<file path="config.mk">
export PLATFORM = ihp-sg13g2
export DESIGN_NAME = mem_test_sequencer
export DESIGN_NICKNAME = d
export VERILOG_FILES = /design/src/rtl/mem_test_pkg.sv /design/src/rtl/mem_test_watchdog.sv /design/src/rtl/mem_test_sequencer.sv
export SDC_FILE = /design/constraint.sdc
export NUM_CORES = 1
export LEC_CHECK = 0
export BUFFER_PORTS_ARGS = -buffer_cell sg13g2_buf_2
export CORE_MARGIN = 22
export CORE_UTILIZATION = 45
export DETAILED_ROUTE_END_ITERATION = 10
export GPL_ROUTABILITY_DRIVEN = 0
export HOLD_SLACK_MARGIN = 0.08
export PLACE_DENSITY = 0.72
export RECOVER_POWER = 25
export SYNTH_ARGS = -nofsm -noshare
export SYNTH_HDL_FRONTEND = slang
export SYNTH_SLANG_ARGS = --single-unit
</file>
<file path="constraint.sdc">
create_clock -name sys_clk -period 2.4 [get_ports sys_clk]
set_input_delay 0.48 -clock sys_clk [delete_from_list [all_inputs] [get_ports sys_clk]]
set_output_delay 0.48 -clock sys_clk [all_outputs]
set_load 0.02 [all_outputs]
</file>
<file path="src/rtl/mem_test_pkg.sv">
// Shared types and default sizing for the memory test sequencer.
package mem_test_pkg;

   localparam int DEF_ADDR_WIDTH  = 25;
   localparam int DEF_DATA_WIDTH  = 16;
   localparam int DEF_LEN_WIDTH   = 16;
   localparam int DEF_ACK_TIMEOUT = 1024;

   typedef enum logic [1:0] {
      MODE_WRITE1 = 2'd0,
      MODE_READ1  = 2'd1,
      MODE_FILL   = 2'd2,
      MODE_VERIFY = 2'd3
   } mode_t;

   typedef enum logic [2:0] {
      ST_IDLE     = 3'd0,
      ST_ISSUE    = 3'd1,
      ST_WAIT_ACK = 3'd2,
      ST_NEXT     = 3'd3,
      ST_DONE     = 3'd4
   } state_t;

   function automatic logic mode_is_write(input mode_t m);
      return (m == MODE_WRITE1) || (m == MODE_FILL);
   endfunction

endpackage

</file>
<file path="src/rtl/mem_test_watchdog.sv">
// Ack-timeout counter: runs while enabled, flags expiry on the TIMEOUT-th cycle.
module mem_test_watchdog
   import mem_test_pkg::*;
#(
   parameter int TIMEOUT = DEF_ACK_TIMEOUT
) (
   input  logic sys_clk,
   input  logic sys_rst,
   input  logic clear,
   input  logic enable,
   output logic expired
);

   localparam int CW = $clog2(TIMEOUT + 1);

   logic [CW-1:0] cnt;

   always_ff @(posedge sys_clk) begin
      if (sys_rst || clear)
         cnt <= '0;
      else if (enable && !expired)
         cnt <= cnt + CW'(1);
   end

   assign expired = enable && (cnt == CW'(TIMEOUT - 1));

endmodule

</file>
<file path="src/rtl/mem_test_sequencer.sv">
// Memory test sequencer: single write/read, pattern fill and verify over a word range.
// Optional first-mismatch log enabled by defining MEM_TEST_ERR_LOG_EN.
module mem_test_sequencer
   import mem_test_pkg::*;
#(
   parameter int ADDR_WIDTH  = DEF_ADDR_WIDTH,
   parameter int DATA_WIDTH  = DEF_DATA_WIDTH,
   parameter int LEN_WIDTH   = DEF_LEN_WIDTH,
   parameter int ACK_TIMEOUT = DEF_ACK_TIMEOUT
) (
   input  logic                  sys_clk,
   input  logic                  sys_rst,
   input  logic                  start_i,
   input  logic [1:0]            mode_i,
   input  logic [ADDR_WIDTH-1:0] base_addr_i,
   input  logic [LEN_WIDTH-1:0]  len_i,
   input  logic [DATA_WIDTH-1:0] wdata_i,
   output logic                  busy_o,
   output logic                  done_o,
   output logic                  timeout_o,
   output logic [DATA_WIDTH-1:0] rdata_o,
   output logic [LEN_WIDTH-1:0]  err_cnt_o,
   output logic [ADDR_WIDTH-1:0] mem_addr_o,
   output logic [DATA_WIDTH-1:0] mem_data_o,
   output logic                  mem_we_o,
   output logic                  mem_re_o,
   input  logic [DATA_WIDTH-1:0] mem_data_i,
   input  logic                  mem_ack_i,
   input  logic                  mem_busy_i
`ifdef MEM_TEST_ERR_LOG_EN
   ,
   output logic                  first_err_vld_o,
   output logic [ADDR_WIDTH-1:0] first_err_addr_o,
   output logic [DATA_WIDTH-1:0] first_err_exp_o,
   output logic [DATA_WIDTH-1:0] first_err_got_o
`endif
);

   state_t                state;
   mode_t                 mode_r;
   logic [ADDR_WIDTH-1:0] base_r;
   logic [DATA_WIDTH-1:0] wdata_r;
   logic [LEN_WIDTH-1:0]  len_r;
   logic [LEN_WIDTH-1:0]  idx_r;

   logic                  is_wr;
   logic                  issue_go;
   logic                  mismatch;
   logic                  wd_expired;
   logic [LEN_WIDTH-1:0]  word_cnt;
   logic [LEN_WIDTH-1:0]  idx_nxt;
   logic [DATA_WIDTH-1:0] pat;

   assign is_wr    = mode_is_write(mode_r);
   assign word_cnt = (mode_r == MODE_WRITE1 || mode_r == MODE_READ1) ? LEN_WIDTH'(1) : len_r;
   assign idx_nxt  = idx_r + LEN_WIDTH'(1);
   // idx is 0 for single-word commands, so the pattern doubles as WRITE1 data
   assign pat      = wdata_r + DATA_WIDTH'(idx_r);
   assign mismatch = (mode_r == MODE_VERIFY) && (mem_data_i != pat);

   // Strobe fires in the ISSUE cycle the controller is free; one cycle only since ISSUE is left
   assign issue_go   = (state == ST_ISSUE) && !mem_busy_i;
   assign mem_we_o   = issue_go && is_wr;
   assign mem_re_o   = issue_go && !is_wr;
   assign mem_addr_o = base_r + ADDR_WIDTH'(idx_r);
   assign mem_data_o = pat;

   assign busy_o = (state == ST_ISSUE) || (state == ST_WAIT_ACK) || (state == ST_NEXT);
   assign done_o = (state == ST_DONE);

   mem_test_watchdog #(.TIMEOUT(ACK_TIMEOUT)) u_wd (
      .sys_clk (sys_clk),
      .sys_rst (sys_rst),
      .clear   (state != ST_WAIT_ACK),
      .enable  (state == ST_WAIT_ACK),
      .expired (wd_expired)
   );

   always_ff @(posedge sys_clk) begin
      if (sys_rst) begin
         state     <= ST_IDLE;
         mode_r    <= MODE_WRITE1;
         base_r    <= '0;
         wdata_r   <= '0;
         len_r     <= '0;
         idx_r     <= '0;
         timeout_o <= 1'b0;
         rdata_o   <= '0;
         err_cnt_o <= '0;
`ifdef MEM_TEST_ERR_LOG_EN
         first_err_vld_o  <= 1'b0;
         first_err_addr_o <= '0;
         first_err_exp_o  <= '0;
         first_err_got_o  <= '0;
`endif
      end else begin
         case (state)
            ST_IDLE: if (start_i) begin
               mode_r    <= mode_t'(mode_i);
               base_r    <= base_addr_i;
               wdata_r   <= wdata_i;
               len_r     <= len_i;
               idx_r     <= '0;
               err_cnt_o <= '0;
               timeout_o <= 1'b0;
`ifdef MEM_TEST_ERR_LOG_EN
               first_err_vld_o  <= 1'b0;
               first_err_addr_o <= '0;
               first_err_exp_o  <= '0;
               first_err_got_o  <= '0;
`endif
               // Empty FILL/VERIFY completes without touching memory
               state <= (mode_i[1] && len_i == '0) ? ST_DONE : ST_ISSUE;
            end
            ST_ISSUE: if (!mem_busy_i) state <= ST_WAIT_ACK;
            ST_WAIT_ACK: begin
               if (mem_ack_i) begin
                  if (!is_wr) rdata_o <= mem_data_i;
                  if (mismatch) begin
                     if (err_cnt_o != '1) err_cnt_o <= err_cnt_o + LEN_WIDTH'(1);
`ifdef MEM_TEST_ERR_LOG_EN
                     if (!first_err_vld_o) begin
                        first_err_vld_o  <= 1'b1;
                        first_err_addr_o <= mem_addr_o;
                        first_err_exp_o  <= pat;
                        first_err_got_o  <= mem_data_i;
                     end
`endif
                  end
                  state <= ST_NEXT;
               end else if (wd_expired) begin
                  timeout_o <= 1'b1;
                  state     <= ST_DONE;
               end
            end
            ST_NEXT: begin
               idx_r <= idx_nxt;
               state <= (idx_nxt == word_cnt) ? ST_DONE : ST_ISSUE;
            end
            ST_DONE: state <= ST_IDLE;
            default: state <= ST_IDLE;
         endcase
      end
   end

endmodule

</file>
---- Word-level counts from Yosys, hierarchy flattened ----
Cells that the tools add are included.
Widths: inputs -> output; s select.
cells by class
  add/subtract/negate cells ............... 5
  equality and inequality tests ........... 20
  multiplexer cells ....................... 18
  bitwise operators ....................... 1
  reduce and logical (&&, ||, !) cells .... 26
operator list
  kind                   number
  $mux 16                5
  $pmux 16 s2            2
  $add 16x1->16 const B  2
  $add 25x16->25         1
  $mux 3                 6
  $add 16x16->16         1
  $eq 16x16->1           1
  $logic_not 16->1       1
  $ne 16x16->1           1
  $ne 16x16->1 const B   1
  $ne 2x2->1 const B     7
  $pmux 3 s4             1
  $add 11x1->11 const B  1
  $eq 11x10->1 const B   1
  $logic_and 1x1->1      7
  $eq 3x2->1 const B     2
  $reduce_and 3->1       2
  $logic_or 1x1->1       5
  $reduce_and 5->1       1
  $eq 2x2->1 const B     2
  $reduce_and 2->1       2
  $reduce_and 4->1       1
  $reduce_bool 2->1      2
  $eq 3x1->1 const B     1
  other kinds (10)       14
word-level totals
  register bits after elaboration ......... 122
  input bits .............................. 80
  output and inout bits ................... 78
  logic and storage cells ................. 80

---- Longest topological paths before layout ----
Gate-level depths: netlist (run 1).
  depth after elaboration ................. 6
  depth in mapped cells ................... 16
  mapped depth without buffers ............ 11

---- Modules after synthesis ----
From an unflattened synthesis (run 1), not the netlist that was laid out.
unflattened totals
  cell total of the unflattened synthesis .. 1223
  area, all modules ....................... 16354.3 µm²
by module, submodules not included
  module              times used  cells an instance  area each (µm²)  sequential area each (µm²)
  mem_test_sequencer  1           1158               15274.7          5437.8
  mem_test_watchdog   1           65                 1079.6           538.9

---- Worst setup path after synthesis (run 1) ----
Ideal clock, no wire load.
  kind .................................... register to output
  from .................................... register idx_r[1]
  to ...................................... output mem_addr_o[24]
  data arrival time ....................... 1947 ps
  required time ........................... 1920 ps
  slack ................................... -27 ps
  stages on the path, launching flop included .. 15
  buffers on the path ..................... 3
  cell sequence ........................... dfrbpq_1 buf_8 buf_8 nor2_1 nor3_1 o21ai_1 a21oi_2 a21oi_1 or4_1 buf_1 nand3_1 nand4_1 nor3_2 and4_1 xor2_1
on the way
  longest elaborated chain between the ends .. 1
RTL lines
  what                    RTL line                   RTL
  from (decl)             mem_test_sequencer.sv:44   logic [LEN_WIDTH-1:0] idx_r;
  from (signal assigned)  mem_test_sequencer.sv:137  idx_r <= idx_nxt;
  $add 25x16->25          mem_test_sequencer.sv:65   assign mem_addr_o = base_r + ADDR_WIDTH'(idx_r);
  to (decl)               mem_test_sequencer.sv:23   output logic [ADDR_WIDTH-1:0] mem_addr_o,
Every way passes these cells.

---- Worst setup path in the final report (run 1) ----
  from .................................... register idx_r[0]
  to ...................................... output mem_addr_o[20]
Same word-level chain as after synthesis.

==> results of run 1 <==
-- power breakdown --
group | switching, W | internal [W]
logic | 0.000904 | 0.000590
clock network | 0.000820 | 0.00198
registers | 0.000166 | 0.00309
-- worst min-delay path by stage --
stage	slack, ns	end	start	cells after the start
2_1_floorplan	0.26	u_wd.cnt[9]$_SDFFE_PP0P_	u_wd.cnt[10]$_SDFFE_PP0P_	1
3_3_place_gp	0.28	u_wd.cnt[9]$_SDFFE_PP0P_	u_wd.cnt[10]$_SDFFE_PP0P_	1
3_5_place_dp	0.29	timeout_o$_SDFFE_PP0P_	timeout_o$_SDFFE_PP0P_	2
4_1_cts	0.25	base_r[21]$_SDFFE_PP0P_	base_addr_i[21]	3
5_1_grt	0.25	base_r[24]$_SDFFE_PP0P_	base_addr_i[24]	3
6_report	0.28	base_r[4]$_SDFFE_PP0P_	base_addr_i[4]	3
-- cell type report --
| cell class | instances | area (sq um) | share of cell area |
|---|---|---|---|
| Multi-Input combinational cell | 921 | 9190 | 0.447 |
| Sequential cell | 122 | 5990 | 0.291 |
| Timing Repair Buffer | 333 | 2750 | 0.134 |
| Clock buffer | 49 | 1500 | 0.0731 |
| Tie cell | 122 | 885 | 0.0430 |
| Inverter | 41 | 223 | 0.0108 |
| Clock inverter | 6 | 32.7 | 0.00159 |
-- flip-flops by register name, summed over array words and instances (netlist names) --
name       flops
base_r        25
err_cnt_o     16
idx_r         16
len_r         16
rdata_o       16
wdata_r       16
u_wd.cnt      11
state          3
mode_r         2
timeout_o      1
-- through the flow --
stage	utilization	setup TNS [ns]	hold WS, ns	cell area [sq um]
global route	0.572	-5.70	0.245	20600
CTS	0.565	-1.97	0.250	20400
global placement	0.516	-0.0121	0.280	18600
finish	0.572	-2.62	0.284	20600
floorplan	-	0	0.259	17300
detailed placement	0.516	-0.194	0.287	18600
-- kinds of logic (layout without fill, tap and decap cells) --
group,Yosys count,after routing,share of synthesized area
buffers and inverters,154,429,0.0807
xor gates and xnor gates,101,101,0.0894
DFF,122,122,0.364
AOI/OAI and AO/OA,249,249,0.151
other,1,122,0.000443
muxes,21,21,0.0232
and+or+nand+nor,550,550,0.291
-- layer usage --
layer	vias to the layer above	wire, um	share of wire	global-route usage
Metal1	4827	-	-	-
Metal2	4061	19200	0.51	0.217
Metal3	214	17000	0.45	0.145
Metal4	4	1310	0.035	0.00216
Metal5	-	8	0.00021	0
-- worst max-delay path, delay by kind of cell (launching register included) --
family	cells	cell delay, ns
and+or+nand+nor	6	0.88
AOI/OAI and AO/OA	4	0.44
buffers and inverters	3	0.34
DFF	1	0.18
xor gates and xnor gates	1	0.10
-- Yosys cell counts, drive strengths merged --
cell type  instances
o21ai             57
dfrbpq           122
nand2b            23
tiehi              1
nor4              27
and4               4
and3               9
xor2              30
nand3b            13
inv               41
a221oi            16
nand3             43
nand4             23
nor3              32
a21o              19
a21oi            124
buf              113
or2               20
mux2              21
nor2              80
or3                6
nand2            216
or4               11
a22oi             33
and2              31
xnor2             71
nor2b             12
-- repair_timing --
item                                    in CTS  in global routing
endpoints found under the setup margin      16                 40
pin swaps                                   13                 29
gates resized for setup                     10                 40
setup buffers                               60                 24
==> results.rst, run 1 <==
.. list-table::
   :header-rows: 1

   * - Metric
     - Value
   * - Run status
     - finished, violations left
   * - Setup slack on the worst flop-to-flop path
     - 0.14 ns
   * - Grt ovf
     - 0
   * - Most frequent standard cell in the layout excluding fill and tap cells
     - nand2_1
   * - Maximum clock insertion buffer count
     - 3
   * - Ratio of cells with drive above 1 in the final layout
     - 0.145
   * - Count of final hold-check violations
     - 0
   * - Worst Reg2Reg Path Length in Cells
     - 15
   * - Last element of the critical path
     - mem_addr_o[20]
   * - Pre-CTS WS
     - -0.0866 ns
   * - Pin count of the biggest net entering global routing
     - 17
   * - Reg-to-Reg Start
     - idx_r[5]$_SDFFE_PP0P_
   * - Max-slew violation total from the final report
     - 0
   * - Largest area contributor in the netlist
     - dfrbpq_1
   * - X dimension of the die
     - approximately 230 um
   * - # nets final
     - ~1700
   * - Capturing element type of the critical path
     - primary output
   * - Hold/Removal Path Class
     - in -> reg
   * - Setup skew after layout
     - ~0.011 ns
   * - Number of global-route vias before repair
     - slightly above 9000
   * - Relative slew slack
     - 0.797
   * - Number of instances in the synthesized netlist
     - 1198
   * - H-Tree Level Count
     - 5
   * - Cts bufs inserted
     - roughly 50
   * - Number of I/O pins
     - 158
   * - Setup repair after global routing missed its margin
     - yes
   * - Clock tree root buffer cell
     - buf_8
   * - Number of inserted diodes
     - 0
   * - Number of antenna violations at the first check in global routing
     - 0
   * - Data required time at the worst endpoint
     - around 1.9 ns
   * - Detailed router's first-iteration violation count
     - ~460
   * - Critical path's largest stage delay
     - ~0.24 ns
   * - Number of distinct standard cells referenced by the synthesized netlist
     - 35
   * - Cells taking the most area after synthesis
     - dfrbpq_1, nand2_1, a21oi_1
   * - Number of cells in the design after placement
     - between 1000 and 1500
   * - Post-synth top area share
     - 0.364
   * - Finish-stage setup viols
     - 12
   * - Kind of critical path
     - reg -> out
   * - Yosys reg bits
     - approximately 120
   * - Maximum operating frequency
     - approximately 360 MHz
   * - Max cap viols
     - 0
   * - Detailed-router iteration count before antenna repair
     - 4
   * - # fillers
     - around 2000
   * - Startpoint of the most critical setup path
     - idx_r[0]$_SDFFE_PP0P_
   * - Worst-path fanout max
     - 4
   * - Maximum resistive drop on vdd
     - between 5 and 6 mV
   * - Cell area after technology mapping
     - around 0.016 sq mm
   * - Detailed-route vias per instance
     - ~5.7
   * - Total Power
     - about 0.0075 W
   * - Number of remaining DRC errors
     - 0
   * - Startpoint Class
     - flop
   * - Final WS setup
     - -0.376 ns
   * - Number of tap cells added at floorplan
     - 0
   * - Die height
     - about 230 um
   * - Sequential cell area fraction in the yosys report
     - 0.364
   * - Antenna Violating Nets Remaining
     - 0
   * - Area growth from synthesis to layout
     - 25.5%
   * - Final Cycle Share
     - 1.16
   * - First-pass GRT wire length
     - around 58 mm
   * - HPWL after detailed placement
     - about 30 mm
   * - Number of hold buffers added after CTS
     - 0
   * - Arrival time of the worst setup path
     - between 2 and 2.5 ns
   * - Number of buffer cells added on primary ports
     - 157
   * - Final Critical Period
     - around 2.8 ns
   * - Slowest stage cell on the critical path
     - or4_1
   * - Series of cell instances along the critical path
     - a22oi_1 -> nor3_2 -> o21ai_1 -> a21oi_2 -> a21oi_2 -> or4_1 -> nand3_1 -> nand4_1 -> nor3_2 -> buf_2 -> buf_1 -> nand2_2 -> xnor2_1 -> buf_2
   * - Pins over their fanout limit
     - 1
   * - Total track usage
     - 0.0890
   * - Post-Synthesis Mean Instance Area
     - roughly 14 sq um
   * - Actual slew at the worst max-slew pin
     - just over 0.5 ns
   * - Clock sink count
     - around 120
   * - Row count
     - 50
   * - Most frequent cells in the layout
     - nand2_1, buf_1, buf_2
   * - Standard cell core area
     - 0.0360 sq mm
   * - Total leakage power
     - between 1000 and 1500 nW
   * - Number of synthesis warnings
     - 1
   * - Drt wl/cell
     - approximately 24 um
   * - Violated checks
     - max-fanout violations, negative setup slack
   * - Die area
     - 0.0552 sq mm
   * - Pwr per Cell Area
     - ~370 mW/mm^2
   * - Worst-skew pair later-pin latency
     - approximately 0.37 ns
   * - TritonCTS clock tree
     - done
   * - Initial Util
     - 0.455
   * - Vias post-DR
     - ~9100
   * - End of the worst register-to-register path
     - err_cnt_o[4]$_SDFFE_PP0P_
   * - Non-Filler Instances
     - roughly 1600
   * - Clk slew on worst S/H paths
     - approximately 0.020 ns
   * - Wirelength, routed
     - between 30 and 40 mm
No activity file was read; power rests on OpenSTA's default activity.
==> run 2: changes to the inputs <==
Settings changed: PLACE_DENSITY 0.72 to 0.73, SYNTH_HIERARCHICAL from default to 1.
==> run 2 against run 1 <==
The run still ends with max-fanout violations, negative setup slack unresolved; via count grew 5.4%; worst hold slack lost 0.0015 ns; first-iteration DRC count grew 22%; global-route usage grew 0.33 points; sequential power shrank 2%; sequential share of layout area shrank 0.67 points; non-clock buffer count grew 23; register-to-register slack lost 0.34 ns; worst setup slack lost 0.081 ns; combinational power shrank 6%; final cell count grew 3.0%.
==> results.rst, run 2 <==
.. list-table::
   :header-rows: 1

   * - Metric
     - Value
   * - Critical path's largest stage delay
     - 0.21 ns (-0.03 ns)
   * - Drt wl/cell
     - 24.2 um (+3.0%)
   * - Clock network power share
     - 0.378 (+0.007)
   * - Arrival time of the worst setup path
     - 2.38 ns (+0.08 ns)
   * - Flip-flop count of the largest register after layout
     - 25 (unchanged)
   * - Vias post-DR
     - 9595 (+5.4%)
   * - Worst-path fanout max
     - 7 (+3)
   * - Sum of buffers and inverters on the critical path
     - 2 (-1)
   * - Kind of critical path
     - reg -> out
   * - Pins over their fanout limit
     - 1 (unchanged)
   * - Total leakage power
     - 1040 nW (-2.6%)
   * - Post-synth top area share
     - 0.365 (+0.000999)
   * - Maximum clock insertion buffer count
     - 3 (unchanged)
   * - Setup slack on the worst flop-to-flop path
     - -0.20 ns (-0.34 ns)
   * - Largest register by flop count
     - base_r
   * - Count of final hold-check violations
     - 0 (unchanged)
   * - Max-slew violation total from the final report
     - 0 (unchanged)
   * - Total internal power
     - 0.00555 W (-1.9%)
   * - DR WL Metal3
     - 17.0 mm (about the same)
   * - Clock sink count
     - 122 (unchanged)
   * - Number of inserted diodes
     - 0 (unchanged)
   * - Metal4 Routed Length
     - 1.84 mm (+40%)
   * - Switch share
     - 0.248 (-0.00199)
   * - X dimension of the die
     - 235 um (-0.11%)
   * - Number of distinct standard cells referenced by the synthesized netlist
     - 37 (+5.7%)
   * - Finish-stage setup viols
     - 36 (+24)
   * - Detailed-route vias per instance
     - 5.84 (+2.3%)
   * - Hold/Removal Path Class
     - in -> reg
   * - Number of synthesis warnings
     - 4 (+3)
   * - Pin count of the biggest net entering global routing
     - 17 (unchanged)
   * - Actual slew at the worst max-slew pin
     - 0.533 ns (+0.0236 ns)
   * - # nets final
     - 1718 (+2.9%)
   * - Die height
     - 235 um (-0.11%)
   * - HPWL after detailed placement
     - 31.1 mm (+5.3%)
   * - Data required time at the worst endpoint
     - 1.92 ns (about the same)
   * - Clk slew on worst S/H paths
     - 0.02 ns (about the same)
   * - Capturing element type of the critical path
     - primary output
   * - Area growth from synthesis to layout
     - 28.8%
   * - TritonCTS clock tree
     - done
   * - Reg-to-Reg Start
     - idx_r[1]$_SDFFE_PP0P_
   * - Antenna Violating Nets Remaining
     - 0 (unchanged)
   * - Number of instances in the synthesized netlist
     - 1223 (+2.1%)
   * - Top post-synthesis cells by count
     - nand2_1, a21oi_1, dfrbpq_1, o21ai_1, buf_1
   * - Cts bufs inserted
     - 49 (unchanged)
   * - Flop pwr share
     - 0.433 (+0.002)
   * - Final Cycle Share
     - 1.19 (+0.0337)
   * - Slowest stage cell on the critical path
     - o21ai_1
   * - Startpoint Class
     - flop
   * - Relative slew slack
     - 0.788 (-0.00941)
   * - Most instantiated library cell after synthesis
     - nand2_1
   * - Setup skew after layout
     - 0.00531 ns (-0.00541 ns)
   * - Number of global-route vias before repair
     - 9188 (+0.82%)
   * - Number of I/O pins
     - 158 (unchanged)
   * - Worst-skew pair later-pin latency
     - 0.37 ns (about the same)
   * - Grt ovf
     - 0 (unchanged)
   * - Ratio of cells with drive above 1 in the final layout
     - 0.171 (+0.0256)
   * - Largest area contributor in the netlist
     - dfrbpq_1
   * - Number of antenna violations at the first check in global routing
     - 0 (unchanged)
   * - Final core area utilization
     - 0.585 (+0.0132)
   * - Number of tap cells added at floorplan
     - 0 (unchanged)
   * - Detailed router's first-iteration violation count
     - 563 (+22%)
   * - Startpoint of the most critical setup path
     - idx_r[1]$_SDFFE_PP0P_
   * - Beginning of the worst hold path
     - base_addr_i[0]
   * - Part of the total power dissipated in combinational logic
     - 0.189 (-0.009)
   * - Violated checks
     - max-fanout violations, negative setup slack
   * - H-Tree Level Count
     - 5 (unchanged)
   * - Number of buffer cells added on primary ports
     - 157 (unchanged)
   * - # fillers
     - 2059 (+0.98%)
   * - Max cap viols
     - 0 (unchanged)
   * - Yosys reg bits
     - 122 (unchanged)
   * - Run status
     - finished, violations left
   * - Power spent charging and discharging nets
     - 0.00184 W (-2.9%)
   * - Sequential cell area fraction in the yosys report
     - 0.365 (+0.000999)
   * - Cells taking the most area after synthesis
     - dfrbpq_1, nand2_1, a21oi_1
   * - Largest delay contributor family on the critical path
     - compound AO/OA/AOI/OAI gates
   * - Total track usage
     - 0.0923 (+0.00329)
   * - Series of cell instances along the critical path
     - a22oi_1 -> o21ai_1 -> and3_1 -> o21ai_1 -> a22oi_1 -> nor4_2 -> a21o_1 -> a21o_1 -> a221oi_1 -> nor2_2 -> buf_1 -> nor4_2 -> xor2_1 -> buf_2
   * - Main flop type after synthesis
     - dfrbpq_1
   * - Final WS setup
     - -0.456 ns (-0.0808 ns)
   * - Detailed-router iteration count before antenna repair
     - 4 (unchanged)
   * - Most frequent cells in the layout
     - nand2_1, buf_1, buf_2
   * - Cell area after technology mapping
     - 0.0164 sq mm (-0.28%)
   * - Post-Route Setup TNS
     - -7.76 ns (-5.15 ns)
   * - Die area
     - 0.0551 sq mm (-0.23%)
   * - Row count
     - 50 (unchanged)
   * - Pwr per Cell Area
     - 351 mW/mm^2 (-4.3%)
   * - Maximum resistive drop on vdd
     - 9.59 mV (+65%)
   * - Number of remaining DRC errors
     - 0 (unchanged)
   * - Final Critical Period
     - 2.86 ns (+0.0808 ns)
   * - WL Metal2
     - 20.9 mm (+9.3%)
   * - Wirelength, routed
     - 39.8 mm (+6.1%)
   * - Maximum operating frequency
     - 350 MHz (-2.8%)
   * - Post-Synthesis Mean Instance Area
     - 13.4 sq um (-2.3%)
   * - Standard cell core area
     - 0.0360 sq mm (unchanged)
   * - Initial Util
     - 0.454 (-0.00126)
   * - Setup repair after global routing missed its margin
     - yes
   * - Clock tree root buffer cell
     - buf_8
   * - First-pass GRT wire length
     - 59.7 mm (+2.6%)
   * - Most frequent standard cell in the layout excluding fill and tap cells
     - nand2_1
   * - Pre-CTS WS
     - -0.310 ns (-0.224 ns)
-- run 2: changes by cell type after synthesis, sizes merged, moves of 14 or more --
cell,delta
mux2,-19
nand2b,-18
o21ai,+54
nand2,+15
a21oi,+29
xnor2,-16
a22oi,-14
-- run 2: cell families after synthesis --
logic type             count (synthesis)  synth area share
other                                  2          0.000888
AO/OA/AOI/OAI                        307             0.183
AND/OR/NAND/NOR                      543             0.290
buffers and inverters                157            0.0793
flip-flops                           122             0.365
XOR/XNOR                              90            0.0799
multiplexers                           2           0.00222
-- run 2: timing repair --
| item | CTS | global route |
|---|---|---|
| pin swaps | 21 | 46 |
| endpoints found under the setup margin | 39 | 43 |
| hold buffers | 0 | 0 |
| setup buffers | 11 | 37 |
| gates resized for setup | 15 | 74 |
-- run 2: power by group through the flow --
stage | registers, W | logic, W | clock network (W)
final | 0.00319 | 0.00140 | 0.00279
after global routing | 0.00322 | 0.00156 | 0.00291
after CTS | 0.00319 | 0.00137 | 0.00281
after detailed placement | 0.00321 | 0.00136 | 0
after global placement | 0.00320 | 0.00132 | 0
after floorplan | 0.00313 | 0.000960 | 0
-- run 2: area by class of cell --
type | instances | area (sq um) | area share
Timing Repair Buffer | 356 | 3110 | 0.148
Multi-Input combinational cell | 942 | 9290 | 0.441
Sequential cell | 122 | 5990 | 0.285
Clock inverter | 6 | 32.7 | 0.00155
Inverter | 45 | 249 | 0.0118
Clock buffer | 49 | 1500 | 0.0714
Tie cell | 122 | 885 | 0.0420
-- run 2: final timing paths --
| check | end | cells after the start |
|---|---|---|
| min reg2reg | rdata_o[14]$_SDFFE_PP0P_ | 2 |
| max reg2reg | err_cnt_o[6]$_SDFFE_PP0P_ | 19 |
| max | mem_addr_o[23] | 14 |
| min | base_r[0]$_SDFFE_PP0P_ | 3 |
-- run 2: per-layer routing --
layer   GRT usage  share of wire  vias to the layer above
Metal5          0              0                        -
Metal2      0.234           0.53                     4329
Metal1          -              -                     4965
Metal4    0.00104          0.046                        0
Metal3      0.144           0.43                      301
-- run 2: stage by stage --
stage | hold slack, ns | instance area, sq um | cells | power, W
6_report | 0.282 | 21100 | 1642 | 0.00739
5_1_grt | 0.253 | 21100 | 1642 | 0.00769
4_1_cts | 0.259 | 20500 | 1610 | 0.00737
3_5_place_dp | 0.290 | 18800 | 1545 | 0.00457
3_3_place_gp | 0.285 | 18800 | 1545 | 0.00452
2_1_floorplan | 0.278 | 17200 | 1343 | 0.00409
-- run 2: worst reg2reg max path: cells and delay by family (launching register included) --
family	cells	stage delay [ns]
XOR/XNOR	2	0.27
buffers and inverters	7	0.82
flip-flops	1	0.19
AO/OA/AOI/OAI	7	0.66
AND/OR/NAND/NOR	3	0.52
